This run uses the IHP SG13G2 PDK with a modified .lib file. The gates' delay, capacitance and power values were changed, so the results differ from those of the original IHP SG13G2. The other PDK files (.lef, .gds, wire RC) are unchanged.

### config.mk
export PLATFORM = ihp-sg13g2
export DESIGN_NAME = ultra_medidor
export DESIGN_NICKNAME = d
export VERILOG_FILES = /design/src/rtl/ultra_medidor.sv
export SDC_FILE = /design/constraint.sdc
export NUM_CORES = 1
export LEC_CHECK = 0
export BUFFER_PORTS_ARGS = -buffer_cell sg13g2_buf_2
export CAP_MARGIN = 20
export CORE_MARGIN = 30
export CORE_UTILIZATION = 30
export CTS_CLUSTER_DIAMETER = 120
export CTS_CLUSTER_SIZE = 5
export DETAILED_ROUTE_END_ITERATION = 10
export GPL_ROUTABILITY_DRIVEN = 0
export LIB_FILES = /design/modified/sg13g2_stdcell_typ_1p20V_25C.lib
export PLACE_DENSITY_LB_ADDON = 0.08
export RECOVER_POWER = 25
export SLEW_MARGIN = 20
export SYNTH_ARGS = -nofsm -noshare
export SYNTH_HDL_FRONTEND = slang
export SYNTH_SLANG_ARGS = --single-unit
### constraint.sdc
create_clock -name clk -period 2.1 [get_ports clk]
set_clock_uncertainty 0.1 [all_clocks]
set_input_delay 0.21 -clock clk [delete_from_list [all_inputs] [get_ports clk]]
set_output_delay 0.21 -clock clk [all_outputs]
set_load 0.02 [all_outputs]
### src/rtl/ultra_medidor.sv
// ----------------------------------------------------------------------------
// ultra_medidor: HC-SR04 style ranger driver with echo-width measurement and
// thresholded, N-consecutive confirmed active-low presence output. Rev 1.0
// ----------------------------------------------------------------------------
`default_nettype none

module ultra_medidor #(
    parameter int W              = 22,
    parameter int TRIG_CYCLES    = 500,
    parameter int TIMEOUT_CYCLES = 1_900_000,
    parameter int PERIOD_CYCLES  = 3_000_000,
    parameter int UMBRAL_CYCLES  = 58_000,
    parameter int CONFIRM        = 2
) (
    input  logic         clk,
    input  logic         rst_n,
    input  logic         eco,
    output logic         trig,
    output logic         detecta_n,
    output logic [W-1:0] distancia,
    output logic         valido
);

    localparam int CW = $clog2(CONFIRM + 1);
    localparam logic [W-1:0]  PER_LAST  = W'(PERIOD_CYCLES - 1);
    localparam logic [W-1:0]  TRIG_LAST = W'(TRIG_CYCLES - 1);
    localparam logic [W-1:0]  TMO_LAST  = W'(TIMEOUT_CYCLES - 1);
    localparam logic [W-1:0]  TMO       = W'(TIMEOUT_CYCLES);
    localparam logic [W-1:0]  UMBRAL    = W'(UMBRAL_CYCLES);
    localparam logic [CW-1:0] CONF      = CW'(CONFIRM);

    typedef enum logic [1:0] {
        ESPERA     = 2'd0,
        DISPARO    = 2'd1,
        ESPERA_ECO = 2'd2,
        MIDE       = 2'd3
    } estado_t;

    estado_t       estado_q, estado_d;
    logic [W-1:0]  per_q;
    logic [W-1:0]  t_q, t_d;
    logic [W-1:0]  ancho_q, ancho_d;
    logic [W-1:0]  dist_q, dist_d;
    logic [CW-1:0] hits_q, hits_d;
    logic [CW-1:0] misses_q, misses_d;
    logic          trig_q, trig_d;
    logic          det_q, det_d;
    logic          valido_q, valido_d;
    logic          eco_m_q, eco_s_q, eco_p_q;
    logic          subida;
    logic          publica;
    logic [W-1:0]  ancho_pub;

    assign subida    = eco_s_q & ~eco_p_q;
    assign trig      = trig_q;
    assign detecta_n = det_q;
    assign distancia = dist_q;
    assign valido    = valido_q;

    always_comb begin
        estado_d  = estado_q;
        t_d       = t_q;
        ancho_d   = ancho_q;
        trig_d    = trig_q;
        publica   = 1'b0;
        ancho_pub = '0;
        case (estado_q)
            ESPERA: begin
                trig_d = 1'b0;
                if (per_q == PER_LAST) begin
                    estado_d = DISPARO;
                    trig_d   = 1'b1;
                    t_d      = '0;
                end
            end
            DISPARO: begin
                if (t_q == TRIG_LAST) begin
                    estado_d = ESPERA_ECO;
                    trig_d   = 1'b0;
                    t_d      = '0;
                end else begin
                    t_d = t_q + W'(1);
                end
            end
            ESPERA_ECO: begin
                t_d = t_q + W'(1);
                // Only a fresh rise starts a measurement; a line already high times out.
                if (subida) begin
                    estado_d = MIDE;
                    ancho_d  = W'(1);
                end else if (t_q == TMO_LAST) begin
                    publica   = 1'b1;
                    ancho_pub = TMO;
                    estado_d  = ESPERA;
                end
            end
            MIDE: begin
                if (!eco_s_q) begin
                    publica   = 1'b1;
                    ancho_pub = ancho_q;
                    estado_d  = ESPERA;
                end else if (ancho_q == TMO) begin
                    publica   = 1'b1;
                    ancho_pub = TMO;
                    estado_d  = ESPERA;
                end else begin
                    ancho_d = ancho_q + W'(1);
                end
            end
            default: estado_d = ESPERA;
        endcase
    end

    always_comb begin
        hits_d   = hits_q;
        misses_d = misses_q;
        det_d    = det_q;
        dist_d   = dist_q;
        valido_d = publica;
        if (publica) begin
            dist_d = ancho_pub;
            if (ancho_pub < UMBRAL) begin
                hits_d   = (hits_q == CONF) ? CONF : hits_q + CW'(1);
                misses_d = '0;
                if (hits_d == CONF) det_d = 1'b0;
            end else begin
                misses_d = (misses_q == CONF) ? CONF : misses_q + CW'(1);
                hits_d   = '0;
                if (misses_d == CONF) det_d = 1'b1;
            end
        end
    end

    always_ff @(posedge clk or negedge rst_n) begin
        if (!rst_n) begin
            estado_q <= ESPERA;
            per_q    <= '0;
            t_q      <= '0;
            ancho_q  <= '0;
            dist_q   <= '0;
            hits_q   <= '0;
            misses_q <= '0;
            trig_q   <= 1'b0;
            det_q    <= 1'b1;
            valido_q <= 1'b0;
            eco_m_q  <= 1'b0;
            eco_s_q  <= 1'b0;
            eco_p_q  <= 1'b0;
        end else begin
            estado_q <= estado_d;
            per_q    <= (per_q == PER_LAST) ? '0 : per_q + W'(1);
            t_q      <= t_d;
            ancho_q  <= ancho_d;
            dist_q   <= dist_d;
            hits_q   <= hits_d;
            misses_q <= misses_d;
            trig_q   <= trig_d;
            det_q    <= det_d;
            valido_q <= valido_d;
            eco_m_q  <= eco;
            eco_s_q  <= eco_m_q;
            eco_p_q  <= eco_s_q;
        end
    end

endmodule

`default_nettype wire

### ihp-sg13g2_excerpts/config.mk
# From ihp-sg13g2/config.mk (excerpt)
# A value set with ?= is a default, which the design's own settings replace.
export DONT_USE_CELLS += \
sg13g2_lgcp_1 \
sg13g2_sighold \
sg13g2_slgcp_1 \
sg13g2_dfrbp_2
export CORE_MARGIN ?= 17.5
export PLACE_DENSITY ?= 0.65
export MIN_ROUTING_LAYER    ?= Metal2
export MAX_ROUTING_LAYER    ?= Metal5
### ihp-sg13g2_excerpts/tech.lef
# From ihp-sg13g2/lef/sg13g2_tech.lef (excerpt)
LAYER Metal1
  TYPE ROUTING ;
  DIRECTION HORIZONTAL ;
  PITCH 0.42 ;
  WIDTH 0.16 ;
END Metal1
LAYER Metal2
  TYPE ROUTING ;
  DIRECTION VERTICAL ;
  PITCH 0.48 ;
  WIDTH 0.20 ;
END Metal2
LAYER Metal3
  TYPE ROUTING ;
  DIRECTION HORIZONTAL ;
  PITCH 0.42 ;
  WIDTH 0.20 ;
END Metal3
LAYER Metal4
  TYPE ROUTING ;
  DIRECTION VERTICAL ;
  PITCH 0.48 ;
  WIDTH 0.20 ;
END Metal4
LAYER Metal5
  TYPE ROUTING ;
  DIRECTION HORIZONTAL ;
  PITCH 0.42 ;
  WIDTH 0.20 ;
END Metal5
# From ihp-sg13g2/lef/sg13g2_stdcell.lef (excerpt)
SITE CoreSite
  CLASS CORE ;
  SIZE 0.48 BY 3.78 ;
END CoreSite
### ihp-sg13g2_excerpts/setRC.tcl
# From ihp-sg13g2/setRC.tcl (excerpt)
# Resistance in kohm and capacitance in pF, per um of wire. Final timing uses extracted values instead.
set_layer_rc -layer Metal2 -resistance 2.53519E-03 -capacitance 1.69121E-04
set_layer_rc -layer Metal3 -resistance 1.54329E-03 -capacitance 1.82832E-04
set_layer_rc -layer Metal4 -resistance 6.31424E-04 -capacitance 1.66454E-04
set_layer_rc -layer Metal5 -resistance 6.84051E-04 -capacitance 8.57431E-05
set_wire_rc -signal -resistance 2.07259E-03 -capacitance 1.73072E-04
set_wire_rc -clock -resistance 2.48603E-03 -capacitance 1.44812E-04
### ihp-sg13g2_excerpts/modified/cells.lib
/* modified .lib (not the original values) */
/* Excerpt of the modified library that the flow read. It holds, for a selection of cell families,
   the type with the most total area after synthesis of run 1. It also covers part of the worst
   setup path after layout of run 1. Some of that path's arcs have their delay table, with only the
   index points near the path's slews and loads. Where several tables fit an arc's edges, the
   slowest sets its delay; tables that set no delay on this path are left out. The other tables are
   samples, cut to their first index points. Everything else is left out. */
/* /design/modified/sg13g2_stdcell_typ_1p20V_25C.lib (modified) */
library (sg13g2_stdcell_typ_1p20V_25C) {
  delay_model : table_lookup;
  capacitive_load_unit (1,pf);
  leakage_power_unit : "1pW";
  time_unit : "1ns";
  voltage_unit : "1V";
  input_threshold_pct_fall : 50;
  input_threshold_pct_rise : 50;
  nom_voltage : 1.2;
  output_threshold_pct_fall : 50;
  output_threshold_pct_rise : 50;
  slew_lower_threshold_pct_fall : 20;
  slew_lower_threshold_pct_rise : 20;
  slew_upper_threshold_pct_fall : 80;
  slew_upper_threshold_pct_rise : 80;
  power_lut_template (POWER_7x7ds1) {
    variable_1 : input_transition_time;
    variable_2 : total_output_net_capacitance;
  }
  lu_table_template (TIMING_DELAY_7x7ds1) {
    variable_1 : input_net_transition;
    variable_2 : total_output_net_capacitance;
  }
  power_lut_template (passive_POWER_7x1ds1) {
    variable_1 : input_transition_time;
  }
  cell (sg13g2_a21oi_1) {
    area : 9.072;
    cell_leakage_power : 141.951;
    pin (Y) {
      direction : "output";
      function : "!((A1*A2)+B1)";
      max_capacitance : 0.3;
    }
    pin (A1) {
      direction : "input";
      capacitance : 0.00328517;
      rise_capacitance : 0.00325465;
      fall_capacitance : 0.00331569;
    }
    pin (A2) {
      direction : "input";
      capacitance : 0.00332394;
      rise_capacitance : 0.00337444;
      fall_capacitance : 0.00327344;
    }
    pin (B1) {
      direction : "input";
      capacitance : 0.00313734;
      rise_capacitance : 0.00321419;
      fall_capacitance : 0.00306049;
    }
  }
  cell (sg13g2_a221oi_1) {
    area : 14.5152;
    pin (Y) {
      direction : "output";
      function : "!((A1*A2)+(B1*B2)+C1)";
      max_capacitance : 0.3;
      timing () {
        related_pin : "B1";
        timing_sense : negative_unate;
        timing_type : combinational;
        when : "(A1 * !A2 * B2 * !C1)";
        cell_rise (TIMING_DELAY_7x7ds1) {
          index_1 ("0.174, 0.3294, 0.6408");
          index_2 ("0.001, 0.0234");
          values ( \
            "0.144418, 0.358955", \
            "0.173337, 0.410326", \
            "0.211613, 0.499331" \
          );
        }
      }
    }
    pin (A1) {
      direction : "input";
      capacitance : 0.00323354;
      rise_capacitance : 0.00320596;
      fall_capacitance : 0.00326112;
    }
    pin (A2) {
      direction : "input";
      capacitance : 0.00327269;
      rise_capacitance : 0.00332533;
      fall_capacitance : 0.00322007;
    }
    pin (B1) {
      direction : "input";
      capacitance : 0.00318774;
      rise_capacitance : 0.00317867;
      fall_capacitance : 0.00319681;
    }
    pin (B2) {
      direction : "input";
      capacitance : 0.00329244;
      rise_capacitance : 0.00336292;
      fall_capacitance : 0.00322197;
    }
    pin (C1) {
      direction : "input";
      capacitance : 0.00311293;
      rise_capacitance : 0.00319737;
      fall_capacitance : 0.00302849;
    }
  }
  cell (sg13g2_and4_1) {
    area : 14.5152;
    cell_leakage_power : 288.627;
    pin (X) {
      direction : "output";
      function : "(A*B*C*D)";
      max_capacitance : 0.3;
      timing () {
        related_pin : "A";
        timing_sense : positive_unate;
        timing_type : combinational;
        cell_rise (TIMING_DELAY_7x7ds1) {
          index_1 ("0.0186, 0.0966");
          index_2 ("0.001, 0.0234");
          values ( \
            "0.109232, 0.188784", \
            "0.138106, 0.218316" \
          );
        }
      }
    }
    pin (A) {
      direction : "input";
      capacitance : 0.00286742;
      rise_capacitance : 0.00285124;
      fall_capacitance : 0.0028836;
    }
    pin (B) {
      direction : "input";
      capacitance : 0.00301991;
      rise_capacitance : 0.00306161;
      fall_capacitance : 0.00297819;
    }
    pin (C) {
      direction : "input";
      capacitance : 0.00301434;
      rise_capacitance : 0.00306731;
      fall_capacitance : 0.00296137;
    }
    pin (D) {
      direction : "input";
      capacitance : 0.00302397;
      rise_capacitance : 0.00308837;
      fall_capacitance : 0.00295956;
    }
  }
  cell (sg13g2_buf_1) {
    area : 7.2576;
    cell_leakage_power : 259.245;
    pin (X) {
      direction : "output";
      function : "A";
      max_capacitance : 0.3;
      timing () {
        related_pin : "A";
        timing_sense : positive_unate;
        timing_type : combinational;
        cell_rise (TIMING_DELAY_7x7ds1) {
          index_1 ("0.0186, 0.0966, 0.174");
          index_2 ("0.001, 0.0234, 0.039");
          values ( \
            "0.0427428, 0.0991709, 0.136646", \
            "0.0713579, 0.128336, 0.165872", \
            "0.0892577, 0.14687, 0.184335" \
          );
        }
      }
    }
    pin (A) {
      direction : "input";
      capacitance : 0.00178808;
      rise_capacitance : 0.00181126;
      fall_capacitance : 0.0017649;
    }
  }
  cell (sg13g2_dfrbpq_1) {
    area : 48.9888;
    cell_leakage_power : 1066.98;
    pin (Q) {
      direction : "output";
      function : "IQ";
      max_capacitance : 0.3;
      timing () {
        related_pin : "CLK";
        timing_sense : non_unate;
        timing_type : rising_edge;
        cell_rise (TIMING_DELAY_7x7ds1) {
          index_1 ("0.0186, 0.0966");
          index_2 ("0.001, 0.0234, 0.039");
          values ( \
            "0.132865, 0.188323, 0.225141", \
            "0.164801, 0.220747, 0.257664" \
          );
        }
      }
    }
    pin (CLK) {
      direction : "input";
      capacitance : 0.00290816;
      rise_capacitance : 0.00311782;
      fall_capacitance : 0.00266357;
      internal_power () {
        rise_power (passive_POWER_7x1ds1) {
          index_1 ("0.0186, 0.0966, 0.174");
          values ( \
            "0.00773276, 0.00746235, 0.00748083" \
          );
        }
      }
    }
    pin (D) {
      direction : "input";
      capacitance : 0.0014906;
      rise_capacitance : 0.00148001;
      fall_capacitance : 0.00150121;
    }
    pin (RESET_B) {
      direction : "input";
      capacitance : 0.00534099;
      rise_capacitance : 0.00535142;
      fall_capacitance : 0.0053323;
    }
    ff (IQ,IQN) {
      clear : "RESET_B'";
      clocked_on : "CLK";
      next_state : "D";
    }
  }
  cell (sg13g2_inv_1) {
    area : 5.4432;
    cell_leakage_power : 101.435;
    pin (Y) {
      direction : "output";
      function : "!(A)";
      max_capacitance : 0.3;
      timing () {
        related_pin : "A";
        timing_sense : negative_unate;
        timing_type : combinational;
        cell_rise (TIMING_DELAY_7x7ds1) {
          index_1 ("0.0186, 0.0966");
          index_2 ("0.001, 0.0234");
          values ( \
            "0.0168631, 0.0696155", \
            "0.0326634, 0.104451" \
          );
        }
      }
    }
    pin (A) {
      direction : "input";
      capacitance : 0.0029248;
      rise_capacitance : 0.00297758;
      fall_capacitance : 0.00287202;
    }
  }
  cell (sg13g2_mux2_1) {
    area : 18.144;
    cell_leakage_power : 460.654;
    pin (X) {
      direction : "output";
      function : "(!S*A0)+(S*A1)";
      max_capacitance : 0.3;
      timing () {
        related_pin : "S";
        timing_sense : negative_unate;
        timing_type : combinational;
        when : "(A0 * !A1)";
        cell_fall (TIMING_DELAY_7x7ds1) {
          index_1 ("0.0186, 0.0966");
          index_2 ("0.001, 0.0234, 0.039");
          values ( \
            "0.164942, 0.243574, 0.286565", \
            "0.20467, 0.283216, 0.326353" \
          );
        }
      }
    }
    pin (A0) {
      direction : "input";
      capacitance : 0.00250249;
      rise_capacitance : 0.00254071;
      fall_capacitance : 0.00246427;
    }
    pin (A1) {
      direction : "input";
      capacitance : 0.00259615;
      rise_capacitance : 0.00263421;
      fall_capacitance : 0.00255809;
    }
    pin (S) {
      direction : "input";
      capacitance : 0.00454528;
      rise_capacitance : 0.00458693;
      fall_capacitance : 0.00450363;
    }
  }
  cell (sg13g2_nand2_1) {
    area : 7.2576;
    cell_leakage_power : 134.055;
    pin (Y) {
      direction : "output";
      function : "!(A*B)";
      max_capacitance : 0.3;
    }
    pin (A) {
      direction : "input";
      capacitance : 0.00274163;
      rise_capacitance : 0.00278126;
      fall_capacitance : 0.00270201;
    }
    pin (B) {
      direction : "input";
      capacitance : 0.00282921;
      rise_capacitance : 0.00294123;
      fall_capacitance : 0.00271719;
    }
  }
  cell (sg13g2_nand3_1) {
    area : 9.072;
    pin (Y) {
      direction : "output";
      function : "!(A*B*C)";
      max_capacitance : 0.3;
      timing () {
        related_pin : "C";
        timing_sense : negative_unate;
        timing_type : combinational;
        cell_fall (TIMING_DELAY_7x7ds1) {
          index_1 ("0.0966, 0.174");
          index_2 ("0.001, 0.0234, 0.039");
          values ( \
            "0.0804061, 0.21705, 0.307675", \
            "0.0968923, 0.242678, 0.334497" \
          );
        }
      }
    }
    pin (A) {
      direction : "input";
      capacitance : 0.00273578;
      rise_capacitance : 0.00276995;
      fall_capacitance : 0.00270161;
    }
    pin (B) {
      direction : "input";
      capacitance : 0.00285902;
      rise_capacitance : 0.00295916;
      fall_capacitance : 0.00275887;
    }
    pin (C) {
      direction : "input";
      capacitance : 0.00283021;
      rise_capacitance : 0.00294524;
      fall_capacitance : 0.00271519;
    }
  }
  cell (sg13g2_nand4_1) {
    area : 10.8864;
    pin (Y) {
      direction : "output";
      function : "!(A*B*C*D)";
      max_capacitance : 0.3;
      timing () {
        related_pin : "D";
        timing_sense : negative_unate;
        timing_type : combinational;
        cell_fall (TIMING_DELAY_7x7ds1) {
          index_1 ("0.0966, 0.174");
          index_2 ("0.001, 0.0234");
          values ( \
            "0.10553, 0.281285", \
            "0.122705, 0.304033" \
          );
        }
      }
    }
    pin (A) {
      direction : "input";
      capacitance : 0.00272748;
      rise_capacitance : 0.00275735;
      fall_capacitance : 0.0026976;
    }
    pin (B) {
      direction : "input";
      capacitance : 0.00285982;
      rise_capacitance : 0.00295163;
      fall_capacitance : 0.00276801;
    }
    pin (C) {
      direction : "input";
      capacitance : 0.00287762;
      rise_capacitance : 0.0029815;
      fall_capacitance : 0.00277373;
    }
    pin (D) {
      direction : "input";
      capacitance : 0.00284937;
      rise_capacitance : 0.00296521;
      fall_capacitance : 0.00273355;
    }
  }
  cell (sg13g2_nor2_1) {
    area : 7.2576;
    cell_leakage_power : 101.167;
    pin (Y) {
      direction : "output";
      function : "!(A+B)";
      max_capacitance : 0.3;
      internal_power () {
        related_pin : "B";
        rise_power (POWER_7x7ds1) {
          index_1 ("0.0186, 0.0966");
          index_2 ("0.001, 0.0234");
          values ( \
            "0.00167468, 0.00198792", \
            "0.00161214, 0.00179802" \
          );
        }
      }
    }
    pin (A) {
      direction : "input";
      capacitance : 0.00307109;
      rise_capacitance : 0.0030423;
      fall_capacitance : 0.00309987;
    }
    pin (B) {
      direction : "input";
      capacitance : 0.00294825;
      rise_capacitance : 0.0030227;
      fall_capacitance : 0.00287379;
    }
  }
  cell (sg13g2_nor3_2) {
    area : 16.3296;
    pin (Y) {
      direction : "output";
      function : "!(A+B+C)";
      max_capacitance : 0.6;
      timing () {
        related_pin : "B";
        timing_sense : negative_unate;
        timing_type : combinational;
        cell_rise (TIMING_DELAY_7x7ds1) {
          index_1 ("0.174, 0.3294, 0.6408");
          index_2 ("0.001, 0.0468");
          values ( \
            "0.112109, 0.350649", \
            "0.131562, 0.40465", \
            "0.15602, 0.495802" \
          );
        }
      }
    }
    pin (A) {
      direction : "input";
      capacitance : 0.00581729;
      rise_capacitance : 0.00575085;
      fall_capacitance : 0.00588372;
    }
    pin (B) {
      direction : "input";
      capacitance : 0.00580932;
      rise_capacitance : 0.00580765;
      fall_capacitance : 0.00581097;
    }
    pin (C) {
      direction : "input";
      capacitance : 0.00562757;
      rise_capacitance : 0.00580058;
      fall_capacitance : 0.00545455;
    }
  }
  cell (sg13g2_o21ai_1) {
    area : 9.072;
    cell_leakage_power : 169.698;
    pin (Y) {
      direction : "output";
      function : "!((A1+A2)*B1)";
      max_capacitance : 0.3;
      timing () {
        related_pin : "A1";
        timing_sense : negative_unate;
        timing_type : combinational;
        cell_rise (TIMING_DELAY_7x7ds1) {
          index_1 ("0.0186, 0.0966, 0.174");
          index_2 ("0.001, 0.0234, 0.039");
          values ( \
            "0.0474575, 0.158775, 0.234999", \
            "0.0676973, 0.181783, 0.258207", \
            "0.0808576, 0.201473, 0.278177" \
          );
        }
      }
      internal_power () {
        related_pin : "B1";
        rise_power (POWER_7x7ds1) {
          index_1 ("0.0186, 0.0966");
          index_2 ("0.001, 0.0234, 0.039");
          values ( \
            "0.0017434, 0.00227209, 0.00226424", \
            "0.00158552, 0.00202911, 0.00206923" \
          );
        }
      }
    }
    pin (A1) {
      direction : "input";
      capacitance : 0.00354013;
      rise_capacitance : 0.00363739;
      fall_capacitance : 0.00344287;
    }
    pin (A2) {
      direction : "input";
      capacitance : 0.00350763;
      rise_capacitance : 0.00370392;
      fall_capacitance : 0.00331134;
    }
    pin (B1) {
      direction : "input";
      capacitance : 0.00337011;
      rise_capacitance : 0.0034646;
      fall_capacitance : 0.00327562;
    }
  }
  cell (sg13g2_or3_1) {
    area : 12.7008;
    cell_leakage_power : 148.746;
    pin (X) {
      direction : "output";
      function : "(A+B+C)";
      max_capacitance : 0.3;
      timing () {
        related_pin : "A";
        timing_sense : positive_unate;
        timing_type : combinational;
        cell_rise (TIMING_DELAY_7x7ds1) {
          index_1 ("0.0186, 0.0966");
          index_2 ("0.001, 0.0234, 0.039");
          values ( \
            "0.0477717, 0.0978258, 0.130171", \
            "0.0780271, 0.128373, 0.160689" \
          );
        }
      }
    }
    pin (A) {
      direction : "input";
      capacitance : 0.00241263;
      rise_capacitance : 0.00242247;
      fall_capacitance : 0.0024028;
    }
    pin (B) {
      direction : "input";
      capacitance : 0.0023507;
      rise_capacitance : 0.00238487;
      fall_capacitance : 0.00231652;
    }
    pin (C) {
      direction : "input";
      capacitance : 0.00223486;
      rise_capacitance : 0.00232443;
      fall_capacitance : 0.00214531;
    }
  }
  cell (sg13g2_xnor2_1) {
    area : 14.5152;
    cell_leakage_power : 301.889;
    pin (Y) {
      direction : "output";
      function : "!(A^B)";
      max_capacitance : 0.3;
      timing () {
        related_pin : "A";
        timing_sense : non_unate;
        timing_type : combinational;
        cell_rise (TIMING_DELAY_7x7ds1) {
          index_1 ("0.0186, 0.0966, 0.174");
          index_2 ("0.001, 0.0234, 0.039");
          values ( \
            "0.0353575, 0.12117, 0.179626", \
            "0.0532596, 0.142079, 0.200771", \
            "0.0643807, 0.160139, 0.219338" \
          );
        }
      }
    }
    pin (A) {
      direction : "input";
      capacitance : 0.00517205;
      rise_capacitance : 0.00520258;
      fall_capacitance : 0.00514151;
    }
    pin (B) {
      direction : "input";
      capacitance : 0.00468125;
      rise_capacitance : 0.00470084;
      fall_capacitance : 0.00466165;
    }
  }
}
The following results are with the modified .lib, not the original.
# Cells and area after synthesis of run 1, for the excerpt's cell types
# synth_cell_usage
cell_type	count	area_um2
dfrbpq_1	100	4898.9
o21ai_1	62	562.5
nor2_1	57	413.7
nand2_1	52	377.4
xnor2_1	24	348.4
buf_1	38	275.8
inv_1	47	255.8
a21oi_1	28	254.0
nand4_1	23	250.4
nand3_1	26	235.9
a221oi_1	11	159.7
and4_1	8	116.1
or3_1	8	101.6
mux2_1	5	90.7
nor3_2	1	16.3
types not in the excerpt (18)	124	1426.0
all cells	614	9783.1

# Worst setup path after layout of run 1, arc by arc
# Loads are pin plus wire capacitance. Wire resistance can move a delay away from a plain table lookup.
# layout_launch
kind	flip-flop to flip-flop
launch_clk_at_ns	0.2316
# layout_arcs
cell_type	arc	edges	input_wire_delay_ns	input_slew_ns	output_load_pF	arc_delay_ns
dfrbpq_1	CLK -> Q	rise -> rise	0.0000	0.0225	0.0320	0.2099
nand4_1	D -> Y	rise -> fall	0.0006	0.1148	0.0224	0.2785
nor3_2	B -> Y	fall -> rise	0.0005	0.2638	0.0080	0.1627
nand3_1	C -> Y	rise -> fall	0.0001	0.1199	0.0204	0.2060
a221oi_1	B1 -> Y	fall -> rise	0.0005	0.2220	0.0071	0.2140
buf_1	A -> X	rise -> rise	0.0001	0.1613	0.0245	0.1463
buf_1	A -> X	rise -> rise	0.0005	0.0919	0.0256	0.1316
mux2_1	S -> X	rise -> fall	0.0002	0.0952	0.0018	0.2066
# layout_path_end
t_arrival_ns	1.7896
t_required_ns	2.1327
slack_ns	0.3431

The following results are with the modified .lib, not the original.
==> metrics.txt, run 1 <==
WL Metal4 291 µm; first-pass GRT wire length 29400 µm; number of port buffers 27; Worst Max-Slew Pin Slew 0.4363 ns; outcome finished, violations left; most used flip-flop cell after synthesis dfrbpq_1; final non-filler cell total 663; Max IR drop VDD 0.008143 V; Worst setup SP type register; FF-to-FF setup slack 0.34 ns; busiest grt layer Metal2; DR vias 4256; WL final 18580 µm; Yosys warning total 1; setup TNS 0 ns; Tot Pwr 3.744 mW; die height 240.6 µm; failing checks max-fanout violations; initial antenna violation count 0; max-fanout violation count 1; Core Rows 47; CTS clock-pin slew for the worst setup and hold paths 0.02 ns; 1st-pass router iterations 4; worst hold path class reg -> reg; Setup Fix Bufs, Post-CTS 0; Die X-Extent 240.6 µm; count of hold-fix buffers inserted at cts 1; Setup crit end kind register; CORE AREA 31980 µm²; CP max FO 7; die area 57880 µm²; Metal2 wire length 8919 µm; pre-CTS setup slack 0.2964 ns; Commonest cells post-synth dfrbpq_1, o21ai_1, nor2_1; final hold vios 0; Leak 2863 nW; root buf cell buf_8; drt initial violations 148; Final Max Slew Viols 0; unrepaired setup endpoints after global routing no; Clock Latency Late Sink 0.23 ns; Combinational Power Share 1.1%; largest net degree at the start of global routing 17; post-synth net total 617; dpl cells 633; DR DRC count 0; H-tree depth 4; CTS tree built; Clock Path Buffers 2; Initial Util 30.59%; nets 656; FF+latch count, synth 100; vias in the first global route 4527; WP data arrival 1.79 ns; GRT Total Usage 4.407%; Tmin final 1.757 ns; Post-Syn Area 9783 µm²; fill count 2119; dominant cell type by area after synthesis dfrbpq_1; post-route ant nets 0; Synth top area share 50.07%; DR WL Metal3 9368 µm; total CTS buffers 17; clock share of power 50.7%; Max-Slew Margin vs Limit 82.60%; Seq/Total Area, Yosys 50.07%; wire length per cell 28.02 µm; final worst setup slack 0.3431 ns; GRT Metal4 Usage 0.06737%; fmax 569.2 MHz; final worst-path cycle share 83.66%; routed vias/inst 6.419; Gate Count Post-Synth 614; count leader, synth dfrbpq_1; Mean Syn Cell Area 15.93 µm²; sw frac 15.86%; final number of setup-violating endpoints 0; share of layout cells above drive strength 1 9.653%; # IOs 28; HPWL Detailed 14280 µm; n_diodes 0; GRT Residual Overflow 0; Reg power frac 48.1%; CTS resizes 0; most area-consuming cells after synthesis dfrbpq_1, o21ai_1, nor2_1; NetSw 593.9 µW; CP required 2.13 ns; power per cell area 346.2 nW/µm²; Well-Tap Cells 0; Metal3 Use GR 7.855%; library cells used by synthesis 33; Metal2 usage 9.895%; area delta synth->final 10.55%; internal power 3.148 mW; Max Cap Violations 0; WS Path Type reg -> reg; CTS sink cnt 100
[registers in the layout, indices dropped and copies added (netlist names)]
name,flops
ancho_q,22
detecta_n,1
distancia,22
eco_m_q,1
eco_p_q,1
eco_s_q,1
estado_q,2
hits_q,2
misses_q,2
per_q,22
t_q,22
trig,1
valido,1
[cells in the final DEF (no fill, tap or decap), drive strengths merged]
cell type | synthesis | final
buf | 59 | 107
dfrbpq | 100 | 100
o21ai | 62 | 62
nor2 | 59 | 59
nand2 | 52 | 52
inv | 47 | 47
a21oi | 29 | 29
nand3 | 26 | 26
xnor2 | 24 | 24
nand4 | 23 | 23
nor4 | 19 | 19
xor2 | 18 | 18
nor3 | 18 | 18
a221oi | 11 | 11
nand2b | 9 | 9
and2 | 8 | 8
and4 | 8 | 8
or3 | 8 | 8
or2 | 7 | 7
nor2b | 7 | 7
or4 | 6 | 6
mux2 | 5 | 5
and3 | 3 | 3
a22oi | 3 | 3
nand3b | 2 | 2
a21o | 1 | 1
dlygate4sd3 | 0 | 1
[per-layer routing]
layer   vias to the layer above  part of all wire [%]
Metal1                     2245                     -
Metal2                     1960                    48
Metal3                       51                    50
Metal4                        0                   1.6
Metal5                        -                     0
[cell families (layout without fill, tap and decap cells)]
group	count (synthesis)	after routing	synth area share, %
AND/OR/NAND/NOR	255	255	24.22
AO/OA/AOI/OAI	106	106	10.59
multiplexers	5	5	0.9273
flip-flops	100	100	50.07
buffers and inverters	106	155	7.956
XOR/XNOR	42	42	6.232
[critical path: stages, from the launching register on]
cell and delay (ns):
dfrbpq_1 0.21, nand4_1 0.28, nor3_2 0.16, nand3_1 0.21, a221oi_1 0.21, buf_1 0.15, buf_1 0.13, mux2_1 0.21
[through the flow]
| stage | area, µm² | util [%] | hold WS [ns] |
|---|---|---|---|
| 2_1_floorplan | 9783 | - | 0.05560 |
| 3_3_place_gp | 9879 | 30.89 | 0.05940 |
| 3_5_place_dp | 9879 | 30.89 | 0.05905 |
| 4_1_cts | 10820 | 33.83 | 0.06536 |
| 5_1_grt | 10820 | 33.82 | 0.06854 |
| 6_report | 10820 | 33.82 | 0.06305 |
[cell type report]
class | instances | area [µm²] | area share (%)
Timing Repair Buffer | 79 | 631.4 | 5.838
Sequential cell | 100 | 4899 | 45.29
Multi-Input combinational cell | 408 | 4106 | 37.96
Clock buffer | 29 | 923.5 | 8.539
Inverter | 47 | 255.8 | 2.365
[power by group through the flow]
stage          registers (mW)  logic (mW)  clock network (mW)
2_1_floorplan            1.82     0.00628                   0
6_report                 1.80      0.0430                1.90
5_1_grt                  1.80      0.0493                2.01
4_1_cts                  1.80      0.0457                1.94
3_3_place_gp             1.82      0.0438                   0
3_5_place_dp             1.82      0.0444                   0
[path summary, 6_finish.rpt]
check	endpoint	depth (start not counted)	startpoint
max	misses_q[0]$_DFFE_PN0P_	7	ancho_q[5]$_DFFE_PN0P_
min in group asynchronous	ancho_q[20]$_DFFE_PN0P_	2	rst_n
max reg2reg	misses_q[0]$_DFFE_PN0P_	7	ancho_q[5]$_DFFE_PN0P_
min reg2reg	eco_s_q$_DFF_PN0_	0	eco_m_q$_DFF_PN0_
min	eco_s_q$_DFF_PN0_	0	eco_m_q$_DFF_PN0_
max in group asynchronous	t_q[15]$_DFFE_PN0P_	4	rst_n
Power figures use the tool's default switching activity.
==> inputs of run 2 (changes only) <==
Clock period 2.1 ns to 1.59 ns, I/O delays scaled along.
The following results are with the modified .lib, not the original.
==> metrics.txt, run 2 (synthesized netlist as in run 1, its figures left out) <==
area delta synth->final 15.10%; number of port buffers 27 (unchanged); final worst-path cycle share 95.03% (+11 points); Clock Path Buffers 2 (unchanged); dpl cells 682 (+7.7%); Combinational Power Share 1.2% (about the same); Max-Slew Margin vs Limit 86.94% (+4.3 points); Max Cap Violations 0 (unchanged); worst hold path class reg -> reg; nets 710 (+8.2%); FF-to-FF setup slack 0.08 ns (-0.26 ns); R2R Path End hits_q[0]$_DFFE_PN0P_; root buf cell buf_8; Reg power frac 47.9% (-0.2 points); drt initial violations 155 (+4.7%); critical-path cell list nand2b_1, nor4_2, nand4_1, a221oi_1, buf_1, buf_2, buf_1, nand4_1, o21ai_1; Worst setup SP type register; Core Util, Final 35.21% (+1.4 points); most frequent cells in the layout dfrbpq_1, buf_1, o21ai_1; HPWL Detailed 14960 µm (+4.8%); # IOs 28 (unchanged); CORE AREA 31980 µm² (unchanged); final non-filler cell total 717 (+8.1%); Leak 2819 nW (-1.5%); WL Metal4 255 µm (-12%); die area 57880 µm² (unchanged); CP max FO 7 (unchanged); die height 240.6 µm (unchanged); Die X-Extent 240.6 µm (unchanged); H-tree depth 4 (unchanged); max-fanout violation count 1 (unchanged); fmax 661.8 MHz (+16%); sw frac 16.32% (+0.46 points); power per cell area 441.5 nW/µm² (+28%); DR DRC count 0 (unchanged); Metal2 wire length 9238 µm (+3.6%); vias in the first global route 4802 (+6.1%); Final Max Slew Viols 0 (unchanged); share of layout cells above drive strength 1 10.32% (+0.67 points); Tot Pwr 4.971 mW (+33%); CTS clock-pin slew for the worst setup and hold paths 0.02 ns (about the same); DR vias 4480 (+5.3%); failing checks max-fanout violations; final worst setup slack 0.07904 ns (-0.2641 ns); Well-Tap Cells 0 (unchanged); Max IR drop VDD 0.008372 V (+2.8%); Worst Max-Slew Pin Slew 0.3275 ns (-0.1088 ns); CTS tree built; wire length per cell 27.25 µm (-2.8%); Critical Path End hits_q[0]$_DFFE_PN0P_; first-pass GRT wire length 31080 µm (+5.7%); Initial Util 30.59% (unchanged); WL final 19540 µm (+5.2%); outcome finished, violations left; CP required 1.62 ns (-0.51 ns); crit path from t_q[5]$_DFFE_PN0P_; pre-CTS setup slack -0.03173 ns (-0.3282 ns); internal power 4.157 mW (+32%); unrepaired setup endpoints after global routing yes; n_diodes 0 (unchanged); FF-to-FF path depth 9 (+2); Setup crit end kind register; 1st-pass router iterations 4 (unchanged); routed vias/inst 6.248 (-2.7%); NetSw 811.5 µW (+37%); fill count 2087 (-1.5%); critical path's slowest cell a221oi_1; commonest non-fill, non-tap cell in the layout dfrbpq_1; Tmin final 1.511 ns (-0.2459 ns); final hold vios 0 (unchanged); final number of setup-violating endpoints 0 (unchanged); DR WL Metal3 10050 µm (+7.2%); clock share of power 50.9% (+0.2 points); post-route ant nets 0 (unchanged); GRT Total Usage 4.637% (+0.23 points); Core Rows 47 (unchanged); WP data arrival 1.54 ns (-0.25 ns); WS Path Type reg -> reg; Clock Latency Late Sink 0.23 ns (about the same); total CTS buffers 17 (unchanged); initial antenna violation count 0 (unchanged); GRT Residual Overflow 0 (unchanged); Max stage delay on crit path 0.21 ns (-0.07 ns); CTS sink cnt 100 (unchanged); reg-to-reg startpoint t_q[5]$_DFFE_PN0P_; largest net degree at the start of global routing 17 (unchanged)
[run 2: layout make-up]
class | instances | area [µm²] | area share (%)
timing repair buffer | 133 | 1065 | 9.459
sequential | 100 | 4899 | 43.51
multi-input combinational | 408 | 4117 | 36.56
clock buffer | 29 | 923.5 | 8.202
inverter | 47 | 255.8 | 2.272
[run 2: worst min-delay path by stage]
| stage | startpoint | end | slack [ns] | depth (start not counted) |
|---|---|---|---|---|
| 5_1_grt | eco_m_q$_DFF_PN0_ | eco_s_q$_DFF_PN0_ | 0.06 | 0 |
| 3_5_place_dp | eco_m_q$_DFF_PN0_ | eco_s_q$_DFF_PN0_ | 0.06 | 0 |
| 2_1_floorplan | eco_m_q$_DFF_PN0_ | eco_s_q$_DFF_PN0_ | 0.06 | 0 |
| 3_3_place_gp | eco_m_q$_DFF_PN0_ | eco_s_q$_DFF_PN0_ | 0.06 | 0 |
| 6_report | eco_m_q$_DFF_PN0_ | eco_s_q$_DFF_PN0_ | 0.06 | 0 |
| 4_1_cts | rst_n | distancia[15]$_DFFE_PN0P_ | 0.05 | 1 |
[run 2: routing by layer]
layer / share of wire [%] / track usage [%]
Metal5: 0 / 0
Metal4: 1.3 / 0
Metal3: 51 / 8.503
Metal2: 47 / 10.18
[run 2: metrics by stage]
step	setup TNS, ns	hold WS (ns)	instance area (µm²)
floorplan	0	0.05560	9783
global placement	0	0.05697	10240
detailed placement	-0.1100	0.05635	10240
finish	0	0.06152	11260
global route	-0.08314	0.06374	11260
CTS	0	0.05004	11200
[run 2: repair_timing]
action | 4_1_cts | 5_1_grt
pin swaps | 2 | 6
hold buffers | 1 | 0
hold endpoints to repair | 1 | 0
gates resized for setup | 1 | 7
setup buffers | 1 | 4
endpoints found under the setup margin | 3 | 20
[run 2: critical path: cells and delay by family (launching register included)]
| kind | cells | cell delay, ns |
|---|---|---|
| simple gates | 4 | 0.60 |
| buf+inv | 3 | 0.27 |
| compound gates | 2 | 0.25 |
| flops | 1 | 0.19 |
[run 2: power groups by stage]
stage	registers, mW	clock network [mW]	logic (mW)
after floorplan	2.40	0	0.00826
after global placement	2.40	0	0.0587
after detailed placement	2.40	0	0.0599
after CTS	2.38	2.58	0.0616
after global routing	2.38	2.68	0.0663
final	2.38	2.53	0.0580
==> inputs of run 3 (changes only) <==
Settings changed: CORE_ASPECT_RATIO from default to 0.7.
The following results are with the modified .lib, not the original.
==> metrics.txt, run 3 (synthesized netlist as in run 1, its figures left out) <==
initial antenna violation count 0 (unchanged); pre-CTS setup slack 0.0003448 ns (+0.03208 ns); total CTS buffers 17 (unchanged); final number of setup-violating endpoints 0 (unchanged); CTS tree built; HPWL Detailed 15540 µm (+3.9%); Reg power frac 47.9% (about the same); 1st-pass router iterations 6 (+2); WP data arrival 1.47 ns (-0.07 ns); CTS clock-pin slew for the worst setup and hold paths 0.02 ns (about the same); max-fanout violation count 1 (unchanged); Clock Latency Late Sink 0.23 ns (about the same); Combinational Power Share 1.2% (about the same); H-tree depth 4 (unchanged); post-route ant nets 0 (unchanged); routed vias/inst 6.138 (-1.8%); Max-Slew Margin vs Limit 89.17% (+2.2 points); Max IR drop VDD 0.008494 V (+1.5%); Well-Tap Cells 0 (unchanged); Initial Util 30.79% (+0.20 points); most frequent cells in the layout buf_1, dfrbpq_1, o21ai_1; DR WL Metal3 11040 µm (+9.9%); area delta synth->final 15.50%; WS Path Type reg -> reg; Setup crit end kind register; Worst setup SP type register; crit path from per_q[14]$_DFF_PN0_; share of layout cells above drive strength 1 10.34% (+0.024 points); Metal2 wire length 8606 µm (-6.8%); drt initial violations 117 (-25%); CP required 1.60 ns (-0.02 ns); GRT Residual Overflow 0 (unchanged); Core Rows 39 (-17%); internal power 4.157 mW (about the same); worst hold path class reg -> reg; final hold vios 0 (unchanged); start point of the worst hold path eco_m_q$_DFF_PN0_; fmax 685.0 MHz (+3.5%); root buf cell buf_8; wire length per cell 27.48 µm (+0.86%); Final Max Slew Viols 0 (unchanged); first-pass GRT wire length 31570 µm (+1.6%); CP max FO 4 (-3); CORE AREA 31770 µm² (-0.65%); Worst Max-Slew Pin Slew 0.2716 ns (-0.05596 ns); WL Metal4 269 µm (+5.5%); vias in the first global route 4882 (+1.7%); outcome finished, violations left; clock share of power 50.9% (about the same); NetSw 806.1 µW (-0.66%); final worst setup slack 0.1301 ns (+0.05109 ns); final worst-path cycle share 91.82% (-3.2 points); reg-to-reg startpoint per_q[14]$_DFF_PN0_; Die X-Extent 275.8 µm (+15%); sw frac 16.23% (-0.092 points); Tmin final 1.460 ns (-0.05109 ns); power per cell area 439.5 nW/µm² (-0.45%); setup TNS 0 ns (unchanged); n_diodes 0 (unchanged); Leak 2800 nW (-0.67%); failing checks max-fanout violations; Clock Path Buffers 2 (unchanged); die height 211.1 µm (-12%); DR DRC count 0 (unchanged); GRT Total Usage 4.667% (+0.031 points); Max Cap Violations 0 (unchanged); commonest non-fill, non-tap cell in the layout buf_1; number of port buffers 27 (unchanged); DR vias 4450 (-0.67%); WL final 19930 µm (+2.0%); fill count 2042 (-2.2%); largest net degree at the start of global routing 17 (unchanged); # IOs 28 (unchanged); nets 718 (+1.1%); die area 58230 µm² (+0.60%); CTS sink cnt 100 (unchanged)
## run 3: changes by cell type in the layout (fill, tap and decap cells not counted), sizes merged
cell  delta
buf      +8
## run 3: cell type report
type | instances | area [µm²] | share of cell area, %
inverters | 47 | 255.8 | 2.264
repair buffers | 141 | 1105 | 9.778
clock buffers | 29 | 923.5 | 8.173
flip-flops and latches | 100 | 4899 | 43.35
multi-input cells | 408 | 4117 | 36.43
## run 3: stage by stage
stage	hold slack [ns]	total power [mW]	std cells	area [µm²]	util, %
after floorplan	0.05560	2.408	614	9783	-
after global placement	0.06068	2.458	691	10310	32.44
after detailed placement	0.05882	2.458	691	10310	32.44
after CTS	0.02412	5.034	721	11250	35.39
after global routing	0.06651	5.131	725	11300	35.57
final	0.06500	4.966	725	11300	35.57
## run 3: power by group through the flow
stage                     combinational (mW)  clock (mW)  sequential (mW)
after global routing                  0.0655        2.69             2.38
after CTS                             0.0610        2.59             2.38
final                                 0.0583        2.53             2.38
after detailed placement              0.0595           0             2.40
after floorplan                      0.00826           0             2.40
after global placement                0.0592           0             2.40
## run 3: what timing repair did
action                                 4_1_cts  5_1_grt
endpoints found under the hold margin        1        0
setup endpoints to repair                    1       25
hold buffers                                 1        0
resized for setup                            0        5
pin swaps                                    1        6
setup buffers                                0        4
## run 3: worst paths after layout
path	slack, ns	to	cells past startpoint
worst max register to register	0.13	t_q[17]$_DFFE_PN0P_	9
worst min-delay path	0.06	eco_s_q$_DFF_PN0_	0
max in group asynchronous	0.81	ancho_q[7]$_DFFE_PN0P_	3
min in group asynchronous	0.12	t_q[18]$_DFFE_PN0P_	1
worst max-delay path	0.13	t_q[17]$_DFFE_PN0P_	9
worst min register to register	0.06	eco_s_q$_DFF_PN0_	0
## run 3: worst max-delay path, stage by stage (launching register included)
cell and delay, ns:
dfrbpq_1 0.18, nand3_1 0.14, nor4_2 0.16, buf_2 0.10
nand3_1 0.07, buf_1 0.13, a21oi_2 0.13, buf_2 0.12
nand4_1 0.10, a21oi_1 0.11
## run 3: metal layers
| metal | part of all wire, % | up-vias | track usage, % |
|---|---|---|---|
| Metal1 | - | 2371 | - |
| Metal2 | 43 | 2033 | 8.921 |
| Metal3 | 55 | 44 | 9.583 |
| Metal4 | 1.3 | 2 | 0.02939 |
| Metal5 | 0.050 | - | 0 |
